File: src/rtl/asm1_driver_pkg.sv
// rtl/asm1_driver_pkg.sv - shared types and constants for the counter test driver
package asm1_driver_pkg;

    typedef enum logic [2:0] {
        S_IDLE     = 3'd0,
        S_CLR      = 3'd1,
        S_WAIT_TGT = 3'd2,
        S_PRE      = 3'd3,
        S_CHK_PRE  = 3'd4,
        S_LOAD     = 3'd5,
        S_CHK_LOAD = 3'd6,
        S_FIN      = 3'd7
    } state_t;

    localparam logic [1:0] ERR_NONE = 2'b00;
    localparam logic [1:0] ERR_TGT  = 2'b01;
    localparam logic [1:0] ERR_PRE  = 2'b10;
    localparam logic [1:0] ERR_LOAD = 2'b11;

    localparam logic [3:0] PRESET_VAL_DEF = 4'hF;

    // Width of the shared wait timer; must hold the largest wait limit.
    localparam int TMR_W = 8;

    // Saturating increment used for the cycle counter.
    function automatic logic [7:0] sat_inc8(input logic [7:0] v);
        return (v == 8'hFF) ? v : v + 8'd1;
    endfunction

endpackage

File: src/rtl/asm1_driver_if.sv
// rtl/asm1_driver_if.sv - counter pin bundle between the driver and the counter block
interface asm1_driver_if #(
    parameter int WIDTH = 4
);
    logic             cnt_clear;
    logic             cnt_pre;
    logic             cnt_en;
    logic [WIDTH-1:0] cnt_data;
    logic [WIDTH-1:0] cnt_value;

    modport master (
        output cnt_clear,
        output cnt_pre,
        output cnt_en,
        output cnt_data,
        input  cnt_value
    );

    modport slave (
        input  cnt_clear,
        input  cnt_pre,
        input  cnt_en,
        input  cnt_data,
        output cnt_value
    );
endinterface

File: src/rtl/asm1_wait_timer.sv
// rtl/asm1_wait_timer.sv - loadable saturating up-counter with a limit compare
module asm1_wait_timer #(
    parameter int W = 8
) (
    input  logic         clk,
    input  logic         clear,
    input  logic         load,
    input  logic [W-1:0] limit,
    output logic         expired
);

    logic [W-1:0] count;

    // Count starts at 1 in the first cycle of a state, so count==limit marks the last allowed cycle.
    always_ff @(posedge clk or posedge clear) begin
        if (clear) begin
            count <= '0;
        end else if (load) begin
            count <= W'(1);
        end else if (count != '1) begin
            count <= count + W'(1);
        end
    end

    assign expired = (count >= limit);

endmodule

File: src/rtl/asm1_driver.sv
// rtl/asm1_driver.sv - clear/preset/load self-test sequencer for the 4-bit counter
module asm1_driver
    import asm1_driver_pkg::*;
#(
    parameter int               WIDTH      = 4,
    parameter logic [WIDTH-1:0] PRESET_VAL = WIDTH'(PRESET_VAL_DEF),
    parameter int               TIMEOUT    = 32,
    parameter int               CHK_LAT    = 2
) (
    input  logic             clk,
    input  logic             clear,
    input  logic             start,
    input  logic [WIDTH-1:0] target,
    input  logic [WIDTH-1:0] load_value,
    asm1_driver_if.master    cif,
    output logic             busy,
    output logic             done,
    output logic             error,
    output logic [1:0]       err_code,
    output logic [7:0]       cycles
);

    state_t           state;
    state_t           state_next;
    logic [1:0]       err_next;
    logic [WIDTH-1:0] tgt_q;
    logic [WIDTH-1:0] load_q;
    logic [TMR_W-1:0] tmr_limit;
    logic             tmr_load;
    logic             tmr_expired;

    // One timer serves all three wait states; restarting it on every state change.
    assign tmr_load  = (state_next != state);
    assign tmr_limit = (state == S_WAIT_TGT) ? TMR_W'(TIMEOUT) : TMR_W'(CHK_LAT);

    asm1_wait_timer #(
        .W (TMR_W)
    ) u_timer (
        .clk     (clk),
        .clear   (clear),
        .load    (tmr_load),
        .limit   (tmr_limit),
        .expired (tmr_expired)
    );

    // State register.
    always_ff @(posedge clk or posedge clear) begin
        if (clear) begin
            state <= S_IDLE;
        end else begin
            state <= state_next;
        end
    end

    // Next-state and next error code; match takes priority over expiry in the same cycle.
    always_comb begin
        state_next = state;
        err_next   = err_code;
        case (state)
            S_IDLE: begin
                if (start) begin
                    state_next = S_CLR;
                    err_next   = ERR_NONE;
                end
            end
            S_CLR: state_next = S_WAIT_TGT;
            S_WAIT_TGT: begin
                if (cif.cnt_value == tgt_q) begin
                    state_next = S_PRE;
                end else if (tmr_expired) begin
                    state_next = S_FIN;
                    err_next   = ERR_TGT;
                end
            end
            S_PRE: state_next = S_CHK_PRE;
            S_CHK_PRE: begin
                if (cif.cnt_value == PRESET_VAL) begin
                    state_next = S_LOAD;
                end else if (tmr_expired) begin
                    state_next = S_FIN;
                    err_next   = ERR_PRE;
                end
            end
            S_LOAD: state_next = S_CHK_LOAD;
            S_CHK_LOAD: begin
                if (cif.cnt_value == load_q) begin
                    state_next = S_FIN;
                end else if (tmr_expired) begin
                    state_next = S_FIN;
                    err_next   = ERR_LOAD;
                end
            end
            S_FIN:   state_next = S_IDLE;
            default: state_next = S_IDLE;
        endcase
    end

    // Registered outputs decoded from the next state so each pulse lines up with its state.
    always_ff @(posedge clk or posedge clear) begin
        if (clear) begin
            cif.cnt_clear <= 1'b0;
            cif.cnt_pre   <= 1'b0;
            cif.cnt_en    <= 1'b0;
            cif.cnt_data  <= '0;
            busy          <= 1'b0;
            done          <= 1'b0;
            error         <= 1'b0;
            err_code      <= ERR_NONE;
        end else begin
            cif.cnt_clear <= (state_next == S_CLR);
            cif.cnt_pre   <= (state_next == S_PRE);
            cif.cnt_en    <= (state_next == S_LOAD);
            cif.cnt_data  <= (state_next == S_LOAD) ? load_q : '0;
            busy          <= (state_next != S_IDLE) && (state_next != S_FIN);
            done          <= (state_next == S_FIN) && (err_next == ERR_NONE);
            error         <= (state_next == S_FIN) && (err_next != ERR_NONE);
            err_code      <= err_next;
        end
    end

    // Operand latch and cycle count: CLR is cycle 1, the FIN cycle shows the final total.
    always_ff @(posedge clk or posedge clear) begin
        if (clear) begin
            tgt_q  <= '0;
            load_q <= '0;
            cycles <= 8'd0;
        end else if ((state == S_IDLE) && start) begin
            tgt_q  <= target;
            load_q <= load_value;
            cycles <= 8'd1;
        end else if ((state != S_IDLE) && (state_next != S_IDLE)) begin
            cycles <= sat_inc8(cycles);
        end
    end

endmodule

File: src/flat_wrapper.sv
// flat-port wrapper written by rule: the top's interface ports become plain ports
module asm1_driver_flat import asm1_driver_pkg::*;
#(
    parameter int               WIDTH      = 4,
    parameter logic [WIDTH-1:0] PRESET_VAL = WIDTH'(PRESET_VAL_DEF),
    parameter int               TIMEOUT    = 32,
    parameter int               CHK_LAT    = 2
)
  (clk, clear, start, target, load_value, busy, done, error, err_code, cycles, cif_cnt_clear, cif_cnt_pre, cif_cnt_en, cif_cnt_data, cif_cnt_value);
  asm1_driver_if #(.WIDTH(WIDTH)) cif_i ();
  input  logic clk;
  input  logic clear;
  input  logic start;
  input  logic [WIDTH-1:0] target;
  input  logic [WIDTH-1:0] load_value;
  output logic busy;
  output logic done;
  output logic error;
  output logic [1:0] err_code;
  output logic [7:0] cycles;
  output wire logic [$bits(cif_i.cnt_clear)-1:0] cif_cnt_clear;
  output wire logic [$bits(cif_i.cnt_pre)-1:0] cif_cnt_pre;
  output wire logic [$bits(cif_i.cnt_en)-1:0] cif_cnt_en;
  output wire logic [$bits(cif_i.cnt_data)-1:0] cif_cnt_data;
  input wire logic [$bits(cif_i.cnt_value)-1:0] cif_cnt_value;
  assign cif_cnt_clear = cif_i.cnt_clear;
  assign cif_cnt_pre = cif_i.cnt_pre;
  assign cif_cnt_en = cif_i.cnt_en;
  assign cif_cnt_data = cif_i.cnt_data;
  assign cif_i.cnt_value = cif_cnt_value;
  asm1_driver #(.WIDTH(WIDTH), .PRESET_VAL(PRESET_VAL), .TIMEOUT(TIMEOUT), .CHK_LAT(CHK_LAT)) u_core (.clk(clk), .clear(clear), .start(start), .target(target), .load_value(load_value), .cif(cif_i), .busy(busy), .done(done), .error(error), .err_code(err_code), .cycles(cycles));
endmodule
File: config.mk
export PLATFORM = ihp-sg13g2
export DESIGN_NAME = asm1_driver_flat
export DESIGN_NICKNAME = d
export VERILOG_FILES = /design/src/rtl/asm1_driver_pkg.sv /design/src/rtl/asm1_driver_if.sv /design/src/rtl/asm1_wait_timer.sv /design/src/rtl/asm1_driver.sv /design/src/flat_wrapper.sv
export SDC_FILE = /design/constraint.sdc
export NUM_CORES = 1
export LEC_CHECK = 0
export BUFFER_PORTS_ARGS = -buffer_cell sg13g2_buf_2
export CAP_MARGIN = 0
export CORE_ASPECT_RATIO = 1.2
export CORE_MARGIN = 17
export CORE_UTILIZATION = 30
export CTS_CLUSTER_DIAMETER = 100
export DETAILED_ROUTE_END_ITERATION = 7
export GPL_TIMING_DRIVEN = 0
export PLACE_DENSITY = 0.55
export REMOVE_ABC_BUFFERS = 1
export SLEW_MARGIN = 20
export SYNTH_ARGS = -nofsm -noshare
export SYNTH_HDL_FRONTEND = slang
export SYNTH_HIERARCHICAL = 1
export SYNTH_SLANG_ARGS = --single-unit
export TNS_END_PERCENT = 10
File: constraint.sdc
create_clock -name clk -period 1.6 [get_ports clk]
set_input_delay 0.24 -clock clk [delete_from_list [all_inputs] [get_ports clk]]
set_output_delay 0.24 -clock clk [all_outputs]
set_load 0.01 [all_outputs]
# Yosys cells after proc, flatten, opt, wreduce, memory -nomap -nowiden
# Cells that the tools add are included.
# classes
add_sub_neg	2
order_cmp	1
n_eq_ne	19
muxes	21
reduce_logical	13
# op_table
cell	n
$mux 8	5
$pmux 3 s8	1
$eq 3x3->1 const B	6
$add 8x1->8 const B	2
$mux 3	5
$mux 2	7
$eq 3x2->1 const B	3
$eq 4x4->1	2
$eq 8x8->1 const B	1
$ge 8x8->1	1
$ne 8x8->1 const B	1
$pmux 2 s4	1
$eq 3x1->1 const B	2
$mux 6	1
$reduce_bool 2->1	3
$reduce_bool 3->1	2
$logic_and 1x1->1	5
$eq 4x4->1 const B	1
$mux 4	1
$logic_not 3->1	1
$ne 3x3->1	1
$ne 3x3->1 const B	1
$logic_not 2->1	1
$ne 2x1->1 const B	1
$reduce_and 2->1	1
# totals
reg_bits	39
input_bits	15
output_inout_bits	20
wordCells	69

# Logic depth before layout (Yosys ltp)
# Gate-level depths: netlist of the first run.
# depth
depth_word	10
depth_mapped	14
ltp_nobuf	13

# By module
# The synthesis of the first run kept the hierarchy.
# by_module_without_submodules
mod	n_inst	cells_per_inst	area_per_inst_um2	seq_area_each_um2
asm1_driver	1	145	2750.6	1518.7
asm1_wait_timer	1	62	912.6	391.9

# Least setup slack after synthesis of the first run
# No wires, ideal clock.
# synth_path
path_kind	reg-to-reg
start	register u_core.state[2]
end	register u_core.u_timer.count[0]
setup_ps	125
arrival_time_ps	1568
required_time_ps	1475
setup_slack_ps	-93
path_stages_with_launch	14
path_buffers	1
period_less_slack_ps	1693
path_cell_list	dfrbpq_1 > buf_8 > nor2_1 > nand2_1 > inv_1 > nand2b_1 > o21ai_1 > a221oi_1 > o21ai_1 > nand2_1 > a21oi_1 > a21oi_1 > nand2b_1 > or3_2
# synth_via
elab_chain_len	8
word_cells_on_any_way	19
classes_between	1 x order compare; 8 x eq/ne; 8 x mux; 2 x reduce/logical
# synth_lines
element	line	source
start: declaration	asm1_driver.sv:23	state_t state;
start signal: assignment	asm1_driver.sv:51	state <= state_next;
$eq 3x2->1 (*)	asm1_driver.sv:34	assign tmr_limit = (state == S_WAIT_TGT) ? TMR_W'(TIMEOUT) : TMR_W'(CHK_LAT);
$mux 6 (*)	asm1_driver.sv:34	
net u_core.tmr_limit[1]	asm1_driver.sv:28	logic [TMR_W-1:0] tmr_limit;
$ge 8x8->1 (*)	asm1_wait_timer.sv:25	assign expired = (count >= limit);
net u_core.tmr_expired	asm1_driver.sv:30	logic tmr_expired;
$mux 3 (*)	asm1_driver.sv:70, asm1_driver.sv:79, asm1_driver.sv:88	
$mux 3 (on tied branches)	asm1_driver.sv:86, asm1_driver.sv:68, asm1_driver.sv:77	
$pmux 3 s8 (*)	asm1_driver.sv:59	case (state)
$ne 3x3->1 (*)	asm1_driver.sv:33	assign tmr_load = (state_next != state);
net u_core.tmr_load	asm1_driver.sv:29	logic tmr_load;
$mux 8 / $reduce_bool 2->1 (equally long branches)	--	
end signal: assignment	asm1_wait_timer.sv:21	count <= count + W'(1);
end: declaration	asm1_wait_timer.sv:12	logic [W-1:0] count;
# The timed path passes the listed nets; every way through them passes the cells marked *.
# A chain may end at the register's enable or synchronous reset.

# Worst setup path in the final report of the first run
# layout_path
start	register u_core.state[2]
end	register u_core.u_timer.count[3]
# The elaborated chain is that of the path after synthesis.

==> key figures, run 1 <==
Worst hold path
  • WHS Path Cells: 2
  • Hold Path Class: input pin to flip-flop

STA
  • Total negative slack: -0.9024 ns
  • Final-report setup violation count: 12
  • Pins over their fanout limit: 0
  • Fmax: approximately 580 MHz
  • Final min period: ~1.7 ns
  • Worst slew margin: a little under 90%
  • RSZ-0062 raised after global routing: yes
  • Slew Limit Fails: 0
  • Worst setup margin: -0.1100 ns
  • Hold Vio Cnt, Final: 0
  • Worst-margin pin slew: about 0.27 ns
  • Post-Route Skew: around 0.0043 ns
  • Final period util: 106.9%

CTS
  • CTS tree: built
  • Hold buffers post-CTS: 0
  • Clock-pin slew on the worst setup and hold paths: 0.04 ns
  • Root Driver: buf_4
  • Max Root-Sink Buffers: 2
  • CTS buffer count: 9
  • H-tree levels: 3
  • Sink Count: 39
  • Clk Latency, worst-skew pair: roughly 0.23 ns

Route
  • DRT Pass-1 Iters: 4
  • DRT iter0 DRCs: 66
  • Antenna violation net count after detailed routing: 0
  • DR vias: roughly 1700
  • Vias per cell: between 5 and 6
  • Final wirelength: between 6000 and 7000 µm
  • Per-cell routed wire length: around 23 µm
  • # DRC: 0

Global routing
  • Remaining Overflow, GRT: 0
  • First-pass GRT wire length: approximately 11000 µm
  • Largest net degree at the start of global routing: 9
  • Number of global-route vias before repair: 1694
  • Initial antenna violation count: 0
  • Total GRT Usage: under 10%

Cells and area
  • Post-route cell area: between 4000 and 5000 µm²
  • Post-Layout Cell Count: between 200 and 300
  • Filler instances: approximately 790
  • Fin util: a little under two fifths
  • Final #Nets: between 300 and 400
  • Share of cells above drive strength 1: around 27%
  • # diodes: 0
  • Area Growth Syn to Fin: 19.71%

Synth
  • Synth Warn #: 5
  • Avg Cell Area, Syn: 17.70 µm²
  • Synth Instances: 207
  • Sequential-to-total area share from yosys stat: 52.16%
  • Seq cells post-synth: 39
  • Mapped cell area: roughly 3700 µm²
  • Synth cell types: 36

Power and ir drop
  • Psw: a little over 0.9 mW
  • Leakage power: ~470 nW
  • Sw Share: 26.92%
  • Clock share of power: roughly an eighth
  • P per Cell Area: approximately 780 nW/µm²
  • Sequential share of power: roughly 56%
  • Logic gate share of total power: 31.1%
  • Pint: between 2 and 2.5 mW
  • Max VDD drop: between 6 and 7 mV
  • Overall power: ~3.4 mW

Critical path
  • R2R cell count: 15
  • Critical Path RT: 1.71 ns
  • Slowest CP cell: dfrbpq_2
  • Critical Path Stages: 15
  • Worst Setup End Kind: flip-flop
  • Setup crit start kind: flip-flop
  • Critical path's largest stage delay: approximately 0.20 ns
  • Bufs and invs on worst path: 4
  • Crit path max-delay family: compound AO/OA/AOI/OAI gates
  • Critical path class: flip-flop to flip-flop
  • Worst path arrival time: 1.82 ns
  • Worst-path fanout max: 7
  • Worst path cell trace: buf_8 > nor2_2 > nand2_2 > nor2b_2 > a221oi_1 > a221oi_1 > o21ai_1 > buf_1 > buf_1 > nand3b_1 > a21oi_2 > nand2b_1 > buf_8 > a21o_1 > a21oi_1

Die
  • Initial Util: a little under a third
  • Core Region: 11760 µm²
  • Site Rows: 31
  • DIE AREA: roughly 21000 µm²
  • Die X: approximately 130 µm
  • Tap cells: 0
  • Top-Level Pins: 35
  • Die Ht: around 160 µm

Placement
  • GPL Wtd Cong: between 0.4 and 0.5
  • DP HPWL: 5032 µm
  • Placed cell count: between 200 and 300
  • # port buffers: 34
  • Post-DP Area: 4030 µm²

Run status
  • Status: complete, but fails checks
  • Failing checks: setup timing

Flow run
  • Max-cap violations: 0
-- synthesized netlist by cell type --
cell type | number | share of area (%)
or3_2 | 1 | 0.40
nor4_1 | 1 | 0.30
nand3_1 | 10 | 2.5
xnor2_1 | 8 | 3.2
mux2_1 | 8 | 4.0
tielo | 1 | 0.20
and2_1 | 8 | 2.0
and4_1 | 2 | 0.79
inv_2 | 1 | 0.20
inv_1 | 14 | 2.1
and3_1 | 2 | 0.69
buf_8 | 4 | 2.6
nor3_1 | 5 | 1.2
or2_1 | 2 | 0.50
inv_4 | 1 | 0.30
nand2b_1 | 9 | 2.2
nor2_2 | 2 | 0.59
dfrbpq_1 | 39 | 52
nor2_1 | 11 | 2.2
a21oi_1 | 18 | 4.5
nor2b_1 | 3 | 0.74
nand3b_1 | 3 | 1.0
a22oi_1 | 1 | 0.30
and3_2 | 1 | 0.35
nand2_2 | 1 | 0.30
a221oi_1 | 3 | 1.2
nor4_2 | 1 | 0.59
a21o_1 | 4 | 1.4
o21ai_1 | 17 | 4.2
nand2_1 | 15 | 3.0
nand4_1 | 3 | 0.89
nor3_2 | 3 | 1.3
mux2_2 | 1 | 0.54
or4_1 | 1 | 0.40
and4_2 | 2 | 0.89
a21o_2 | 1 | 0.40
-- sequential cells by signal, summed over array words and instances, names as in the netlist --
name                  cells
u_core/cycles             8
u_core/cif.cnt_pre        1
u_core/tgt_q              4
u_core/error              1
u_core/load_q             4
u_core/busy               1
u_core/done               1
u_core/cif.cnt_data       4
u_core/cif.cnt_en         1
u_core/cif.cnt_clear      1
u_core/state              3
u_core/err_code           2
u_core/u_timer/count      8
-- through the flow --
step           hold WS [ns]  setup WS (ns)
2_1_floorplan        0.2693       -0.08789
3_3_place_gp         0.2879        -0.4476
3_5_place_dp         0.2902        -0.5299
4_1_cts              0.1854       -0.07168
5_1_grt              0.1665        -0.2328
6_report             0.2002        -0.1100
-- repair_timing --
item / CTS / global route
gates resized for setup: 18 / 4
setup buffers: 11 / 6
setup endpoints to repair: 16 / 17
pin swaps: 9 / 10
-- cell families after synthesis --
| kind of cell | count (synthesis) | share of synthesized area [%] |
|---|---|---|
| muxes | 9 | 4.507 |
| DFF | 39 | 52.16 |
| and+or+nand+nor | 86 | 22.88 |
| AOI/OAI and AO/OA | 44 | 11.94 |
| buffers and inverters | 20 | 5.151 |
| xor gates and xnor gates | 8 | 3.170 |
| other | 1 | 0.1981 |
-- power by group through the flow --
stage / registers, mW / logic (mW) / clock network (mW)
after floorplan: 1.92 / 0.589 / 0
after global placement: 1.95 / 0.815 / 0
after detailed placement: 1.93 / 0.879 / 0
after CTS: 1.92 / 1.00 / 0.439
after global routing: 1.95 / 1.17 / 0.479
final: 1.92 / 1.06 / 0.424
-- final timing paths --
kind,startpoint,end,slack [ns]
worst max-delay path,u_core/state[2],u_core/u_timer/count[3],-0.11
worst min-delay path,load_value[1],u_core/load_q[1],0.20
worst max register to register,u_core/state[2],u_core/u_timer/count[3],-0.11
worst min register to register,u_core/cycles[7],u_core/cycles[7],0.30
max in group asynchronous,clear,u_core/tgt_q[1],0.88
min in group asynchronous,clear,u_core/u_timer/count[3],0.40
-- layout by cell type, fill, tap and decap left out, drive strengths merged --
cell type / n
nand4: 3
or2: 2
xnor2: 8
or3: 1
a21o: 5
nor3: 8
and3: 3
nor4: 2
a22oi: 1
o21ai: 17
nand2b: 9
and2: 8
nand2: 16
tielo: 12
or4: 1
inv: 17
nor2b: 3
buf: 70
nand3b: 3
mux2: 9
and4: 4
dfrbpq: 39
a221oi: 3
a21oi: 18
nor2: 13
nand3: 10
-- per-layer routing --
layer	global-route usage (%)	routed length, µm	vias up
Metal1	-	-	898
Metal2	12.36	3944	730
Metal3	6.879	2572	28
Metal4	0.06620	83	0
Metal5	0	0	-
-- worst reg2reg max path, stage by stage, from the launching register on --
cell and delay, ns:
dfrbpq_2 0.20, buf_8 0.08, nor2_2 0.04, nand2_2 0.05, nor2b_2 0.10, a221oi_1 0.08, a221oi_1 0.17, o21ai_1 0.14
buf_1 0.10, buf_1 0.07, nand3b_1 0.12, a21oi_2 0.10, nand2b_1 0.09, buf_8 0.10, a21o_1 0.10, a21oi_1 0.06
-- cell type report --
class / count / area [µm²] / area share (%)
clock buffers: 9 / 130.6 / 2.979
clock inverters: 1 / 5.443 / 0.1241
inverters: 16 / 96.16 / 2.193
multi-input cells: 147 / 1609 / 36.70
flip-flops and latches: 39 / 1914 / 43.65
tie cells: 12 / 87.09 / 1.986
repair buffers: 61 / 542.5 / 12.37
Power figures use the tool's default switching activity.
==> run 2, diff against run 1 <==
ABC_AREA = 1   (was default)
GPL_TIMING_DRIVEN = default   (was 0)
==> run 2 against run 1 <==
The flow still finishes with violations (setup timing). Sequential power hardly changed. Critical path depth rose by 7. Global-route usage hardly changed. Synthesized cell count is 16% higher. Via count is 4.6% higher. Critical path type unchanged.
==> key figures, run 2 <==
Critical path
  • R2R cell count: 22 (was 15)
  • Worst-path fanout max: 4 (was 7)
  • Worst Setup End Kind: flip-flop (unchanged)
  • FF-to-FF setup slack: -0.09 ns (was -0.11 ns)
  • Setup crit start kind: flip-flop (unchanged)
  • Critical path class: flip-flop to flip-flop (unchanged)
  • Worst path arrival time: 1.81 ns (was 1.82 ns)
  • Critical Path RT: 1.72 ns (was 1.71 ns)

Cells and area
  • Reg area: 1914 µm² (unchanged)
  • Fin util: 39.49% (was 37.31%)
  • Most common cell after layout, fill and taps aside: buf_1
  • Area Growth Syn to Fin: 25.30% (was 19.71%)
  • Largest registers: u_core/cycles: 8 flops, u_core/u_timer/count: 8 flops (unchanged)
  • # diodes: 0 (unchanged)
  • Most frequent cells in the layout: buf_1, buf_2, dfrbpq_1, nand2_1, inv_1 (was buf_2, dfrbpq_1, buf_1, o21ai_1, a21oi_1)
  • Final #Nets: 355 (was 301)
  • Filler instances: 791 (was 787)
  • Area of the multi-input gates: 1662 µm² (was 1609 µm²)
  • Share of cells above drive strength 1: 29.50% (was 27.37%)

Route
  • Antenna violation net count after detailed routing: 0 (unchanged)
  • Per-cell routed wire length: 19.73 µm (was 23.16 µm)
  • Final wirelength: 6690 µm (was 6600 µm)
  • # DRC: 0 (unchanged)
  • DRT iter0 DRCs: 54 (was 66)
  • DRT Pass-1 Iters: 4 (unchanged)
  • DR vias: 1733 (was 1656)
  • Vias per cell: 5.112 (was 5.811)

CTS
  • Sink Count: 39 (unchanged)
  • CTS tree: built (unchanged)
  • Max Root-Sink Buffers: 2 (unchanged)
  • Hold buffers post-CTS: 0 (unchanged)
  • Clk Latency, worst-skew pair: 0.23 ns (about the same)
  • Root Driver: buf_4 (unchanged)
  • H-tree levels: 3 (unchanged)
  • CTS buffer count: 9 (unchanged)
  • Clock-pin slew on the worst setup and hold paths: 0.05 ns (was 0.04 ns)

STA
  • Pins over their fanout limit: 0 (unchanged)
  • Fmax: 592.4 MHz (was 584.8 MHz)
  • Post-Route Skew: 0.008556 ns (was 0.004329 ns)
  • RSZ-0062 raised after global routing: yes (unchanged)
  • Worst setup margin: -0.08812 ns (was -0.1100 ns)
  • Worst slew margin: 90.65% (was 89.25%)
  • Final-report setup violation count: 16 (was 12)
  • Final period util: 105.5% (was 106.9%)
  • Hold Vio Cnt, Final: 0 (unchanged)
  • Worst-margin pin slew: 0.2344 ns (was 0.2695 ns)
  • Final min period: 1.688 ns (was 1.710 ns)
  • Slew Limit Fails: 0 (unchanged)
  • Total negative slack: -0.8255 ns (was -0.9024 ns)

Synth
  • Synth Warn #: 5 (unchanged)
  • Synth top area share: 50.85% (was 52.16%)
  • Top cells by count, synth: nand2_1, dfrbpq_1, inv_1, nor2_1, nand3_1 (was dfrbpq_1, a21oi_1, o21ai_1, nand2_1, inv_1)
  • Synth Instances: 241 (was 207)
  • Area leader, netlist: dfrbpq_1 (unchanged)
  • Avg Cell Area, Syn: 15.59 µm² (was 17.70 µm²)
  • Mapped cell area: 3758 µm² (was 3663 µm²)
  • Synth top area cells: dfrbpq_1, nand2_1, nor2_1 (was dfrbpq_1, a21oi_1, o21ai_1)
  • Sequential-to-total area share from yosys stat: 50.85% (was 52.16%)
  • Seq cells post-synth: 39 (unchanged)
  • Count leader, synth: nand2_1 (was dfrbpq_1)
  • Ys flop type: dfrbpq_1 (unchanged)
  • Synth cell types: 27 (was 36)

Die
  • Top-Level Pins: 35 (unchanged)
  • Die Ht: 156.6 µm (was 155.1 µm)
  • Die X: 136.2 µm (was 134.9 µm)
  • DIE AREA: 21320 µm² (was 20910 µm²)
  • Tap cells: 0 (unchanged)
  • Core Region: 11920 µm² (was 11760 µm²)
  • Initial Util: 31.51% (was 31.16%)
  • Site Rows: 31 (unchanged)

Run status
  • Failing checks: setup timing (unchanged)
  • Status: complete, but fails checks (unchanged)

Worst hold path
  • WHS Path Cells: 2 (unchanged)
  • Hold Path Class: input pin to flip-flop (unchanged)

Flow run
  • Max-cap violations: 0 (unchanged)

Placement
  • GPL Wtd Cong: 0.4733 (was 0.4756)
  • # port buffers: 34 (unchanged)
  • DP HPWL: 5137 µm (was 5032 µm)

Global routing
  • Initial antenna violation count: 0 (unchanged)
  • First-pass GRT wire length: 10750 µm (was 10680 µm)
  • Remaining Overflow, GRT: 0 (unchanged)
  • Number of global-route vias before repair: 1806 (was 1694)
  • Total GRT Usage: 4.630% (was 4.680%)
  • Largest net degree at the start of global routing: 9 (unchanged)

Power and ir drop
  • P per Cell Area: 802.4 nW/µm² (was 775.4 nW/µm²)
  • Leakage power: 468.0 nW (was 473.1 nW)
  • Max VDD drop: 4.472 mV (was 6.609 mV)
run 2: cell count changes in the layout (fill, tap and decap cells not counted), sizes merged, moves of 6 or more:
cell    before  now
nand2       16   50
buf         70   92
inv         17   33
nor2        13   28
a21oi       18    6
nand2b       9    3
nand3       10   16
nor2b        3    9
run 2: final cells by class:
cell class | instances | share of cell area (%)
clock buffer | 9 | 2.775
tie | 10 | 1.541
inverter | 32 | 4.200
sequential | 39 | 40.66
timing repair buffer | 83 | 15.41
clock inverter | 1 | 0.1156
multi-input combinational | 165 | 35.30
run 2: where the power goes:
group | internal, mW | switching (mW)
sequential | 1.79 | 0.160
combinational | 0.728 | 0.681
clock | 0.208 | 0.214
total | 2.72 | 1.06
run 2: kinds of logic after synthesis:
| family | after synthesis | synth area share, % |
|---|---|---|
| xor+xnor | 13 | 5.022 |
| compound gates | 21 | 5.165 |
| simple gates | 123 | 28.30 |
| flops | 39 | 50.85 |
| buf+inv | 36 | 6.615 |
| other cells | 1 | 0.1931 |
| mux | 8 | 3.863 |
run 2: final timing paths:
check,start,end
worst max-delay path,u_core/state[0],u_core/cycles[4]
worst min-delay path,target[0],u_core/tgt_q[0]
worst max register to register,u_core/state[0],u_core/cycles[4]
worst min register to register,u_core/cycles[7],u_core/cycles[7]
max in group asynchronous,clear,u_core/error
min in group asynchronous,clear,u_core/state[0]
run 2: metrics by stage:
step                std cells  instance area, µm²  power, mW  hold WS [ns]  setup WS [ns]
floorplan                 246                3769      2.699        0.2788      -0.009532
global placement          318                4376      3.173        0.2942       -0.09043
detailed placement        318                4376      3.183        0.2984        -0.1276
CTS                       338                4607      3.679        0.1889       -0.03934
global route              339                4708      4.023        0.1730        -0.2472
finish                    339                4708      3.778        0.2034       -0.08812
run 2: what timing repair did:
item,in CTS,in global routing
setup endpoints to repair,24,26
resized for setup,7,19
setup buffers,10,3
pin swaps,5,8
run 2: layer usage:
metal	wire length, µm	up-vias	track usage (%)
Metal4	35	0	0
Metal2	3973	742	11.98
Metal1	-	975	-
Metal3	2680	16	7.053
Metal5	0	-	0
run 2: critical path, stage by stage, from the launching register on:
cell,delay (ns)
dfrbpq_2,0.20
inv_4,0.03
nand3_1,0.11
inv_1,0.08
nor2_2,0.05
a21oi_2,0.05
nand2_1,0.05
nand2_1,0.05
nand2_2,0.05
nand2_2,0.03
nand2_2,0.05
a21oi_2,0.11
nand2_2,0.08
inv_2,0.03
nor2b_2,0.10
nor2b_2,0.04
nor2b_2,0.06
nor3_2,0.04
nand3_1,0.10
nand2_2,0.11
buf_8,0.10
nand2_2,0.03
nand2_2,0.04
==> run 3, diff against run 2 <==
BUFFER_PORTS_ARGS = default   (was -buffer_cell sg13g2_buf_2)
DONT_BUFFER_PORTS = 1   (was default)
PLACE_DENSITY = 0.51   (was 0.55)
==> run 3 against run 2 <==
The run still ends with setup timing unresolved. Clock-buffer cell count is the same. Total power shrank 5.7%. Final cell count shrank 14%. Cell area shrank 8.9%. Critical path type unchanged. Largest power group unchanged. Register-to-register slack gained 0.03 ns. Hold slack lost 0.065 ns. Clock power grew 2%.
==> key figures, run 3 (synthesized netlist as in run 2, its figures left out) <==
STA
  • Final-report setup violation count: 8 (was 16)
  • RSZ-0062 raised after global routing: yes (unchanged)
  • Worst-margin pin slew: 0.2337 ns (was 0.2344 ns)
  • Post-Route Skew: 0.006562 ns (was 0.008556 ns)
  • Worst slew margin: 90.68% (was 90.65%)
  • Fmax: 604.4 MHz (was 592.4 MHz)
  • Worst setup margin: -0.05458 ns (was -0.08812 ns)
  • Slew Limit Fails: 0 (unchanged)
  • Hold Vio Cnt, Final: 0 (unchanged)
  • Final min period: 1.655 ns (was 1.688 ns)
  • Pins over their fanout limit: 0 (unchanged)
  • Final period util: 103.4% (was 105.5%)

Critical path
  • Worst Setup End Kind: flip-flop (unchanged)
  • Worst-path fanout max: 7 (was 4)
  • Worst path arrival time: 1.77 ns (was 1.81 ns)
  • Crit path launch: u_core/state[0] (unchanged)
  • Setup crit end: u_core/cycles[1] (was u_core/cycles[4])
  • FF-to-FF Start: u_core/state[0] (unchanged)
  • Critical Path RT: 1.72 ns (about the same)
  • R2R cell count: 21 (was 22)
  • Setup crit start kind: flip-flop (unchanged)
  • FF-to-FF setup slack: -0.05 ns (was -0.09 ns)
  • Critical path class: flip-flop to flip-flop (unchanged)
  • R2R Path End: u_core/cycles[1] (was u_core/cycles[4])

Die
  • DIE AREA: 21320 µm² (unchanged)
  • Die Ht: 156.6 µm (unchanged)
  • Die X: 136.2 µm (unchanged)
  • Site Rows: 31 (unchanged)
  • Tap cells: 0 (unchanged)
  • Core Region: 11920 µm² (unchanged)
  • Initial Util: 31.51% (unchanged)
  • Top-Level Pins: 35 (unchanged)

Run status
  • Failing checks: setup timing (unchanged)
  • Status: complete, but fails checks (unchanged)

Worst hold path
  • Hold Path Class: input pin to flip-flop (unchanged)

Route
  • DRT iter0 DRCs: 42 (was 54)
  • Antenna violation net count after detailed routing: 0 (unchanged)
  • Per-cell routed wire length: 22.21 µm (was 19.73 µm)
  • # DRC: 0 (unchanged)
  • DRT Pass-1 Iters: 4 (unchanged)
  • DR vias: 1547 (was 1733)
  • Final wirelength: 6462 µm (was 6690 µm)
  • Vias per cell: 5.316 (was 5.112)

Placement
  • GPL Wtd Cong: 0.4739 (was 0.4733)
  • Worst slack, placed: -0.1049 ns (was -0.1276 ns)
  • DP HPWL: 5157 µm (was 5137 µm)
  • # port buffers: 0 (was 34)

Flow run
  • Max-cap violations: 0 (unchanged)

Power and ir drop
  • Leakage power: 489.2 nW (was 468.0 nW)
  • Overall power: 3.563 mW (was 3.778 mW)
  • P per Cell Area: 831.1 nW/µm² (was 802.4 nW/µm²)
  • Max VDD drop: 5.164 mV (was 4.472 mV)

Cells and area
  • Area Growth Syn to Fin: 14.10% (was 25.30%)
  • Share of cells above drive strength 1: 23.02% (was 29.50%)
  • Largest registers: u_core/cycles: 8 flops, u_core/u_timer/count: 8 flops (unchanged)
  • # diodes: 0 (unchanged)
  • Most common cell after layout, fill and taps aside: dfrbpq_1 (was buf_1)
  • Final #Nets: 307 (was 355)
  • Most frequent cells in the layout: dfrbpq_1, buf_1, nand2_1, inv_1, nand2_2 (was buf_1, buf_2, dfrbpq_1, nand2_1, inv_1)

CTS
  • Clock-pin slew on the worst setup and hold paths: 0.04 ns (was 0.05 ns)
  • Sink Count: 39 (unchanged)
  • H-tree levels: 3 (unchanged)
  • CTS buffer count: 9 (unchanged)
  • Max Root-Sink Buffers: 2 (unchanged)
  • Root Driver: buf_4 (unchanged)
  • CTS tree: built (unchanged)
  • Hold buffers post-CTS: 0 (unchanged)
  • Clk Latency, worst-skew pair: 0.23 ns (about the same)

Global routing
  • Number of global-route vias before repair: 1637 (was 1806)
  • Initial antenna violation count: 0 (unchanged)
  • Largest net degree at the start of global routing: 9 (unchanged)
  • First-pass GRT wire length: 10360 µm (was 10750 µm)
  • Remaining Overflow, GRT: 0 (unchanged)
  • Total GRT Usage: 4.549% (was 4.630%)
==> run 3: layout make-up <==
type | count | area [µm²]
clock buffers | 9 | 130.6
clock inverters | 1 | 5.443
fillers | 800 | 7637
inverters | 32 | 197.8
multi-input cells | 165 | 1669
flip-flops and latches | 39 | 1914
tie cells | 10 | 72.58
repair buffers | 35 | 297.6
==> run 3: report_power, final <==
group          switching (mW)  internal [mW]
logic                   0.579          0.558
clock network           0.222          0.208
registers               0.210           1.79
==> run 3: worst min path at each step <==
stage / cells after the start / startpoint / slack, ns / to
3_3_place_gp: 1 / u_core/load_q[3] / 0.29 / u_core/cif.cnt_data[3]
4_1_cts: 1 / target[3] / 0.12 / u_core/tgt_q[3]
5_1_grt: 1 / target[0] / 0.11 / u_core/tgt_q[0]
3_5_place_dp: 1 / u_core/load_q[0] / 0.30 / u_core/cif.cnt_data[0]
2_1_floorplan: 1 / u_core/load_q[0] / 0.28 / u_core/cif.cnt_data[0]
6_report: 1 / target[3] / 0.14 / u_core/tgt_q[3]
==> run 3: repair_timing <==
item                       CTS  global route
setup buffers                1             0
resized for setup            7            17
pin swaps                    6             9
setup endpoints to repair   22            28
==> run 3: critical path, stage by stage (launching register included) <==
cell and delay, ns:
dfrbpq_2 0.20, inv_4 0.03, nand3_1 0.11, inv_1 0.07, nor2_2 0.04, a21oi_2 0.06, nand2_2 0.05, nand2_2 0.03
nand2_2 0.04, nand2_2 0.04, nand2_2 0.05, a21oi_2 0.12, nand2_1 0.07, inv_1 0.04, nor2b_2 0.10, nor2b_2 0.03
nor2b_2 0.06, nor3_2 0.04, nand3_1 0.07, nand2_2 0.16, nand2_1 0.07, nand2_1 0.04
==> run 3: layer usage <==
layer | up-vias | wire length (µm) | GRT usage, %
Metal5 | - | 0 | 0
Metal4 | 0 | 16 | 0
Metal3 | 6 | 2590 | 6.848
Metal2 | 657 | 3855 | 11.87
Metal1 | 884 | - | -
==> run 3: metrics by stage <==
| stage | hold WS, ns | cells | util [%] | instance area (µm²) | setup TNS [ns] |
|---|---|---|---|---|---|
| after floorplan | 0.2788 | 246 | - | 3769 | -0.1198 |
| after global placement | 0.2936 | 280 | 34.04 | 4059 | -0.7988 |
| after detailed placement | 0.2972 | 280 | 34.04 | 4059 | -1.309 |
| after CTS | 0.1221 | 291 | 35.47 | 4229 | -0.08511 |
| after global routing | 0.1068 | 291 | 35.96 | 4287 | -3.739 |
| final | 0.1381 | 291 | 35.96 | 4287 | -0.3143 |
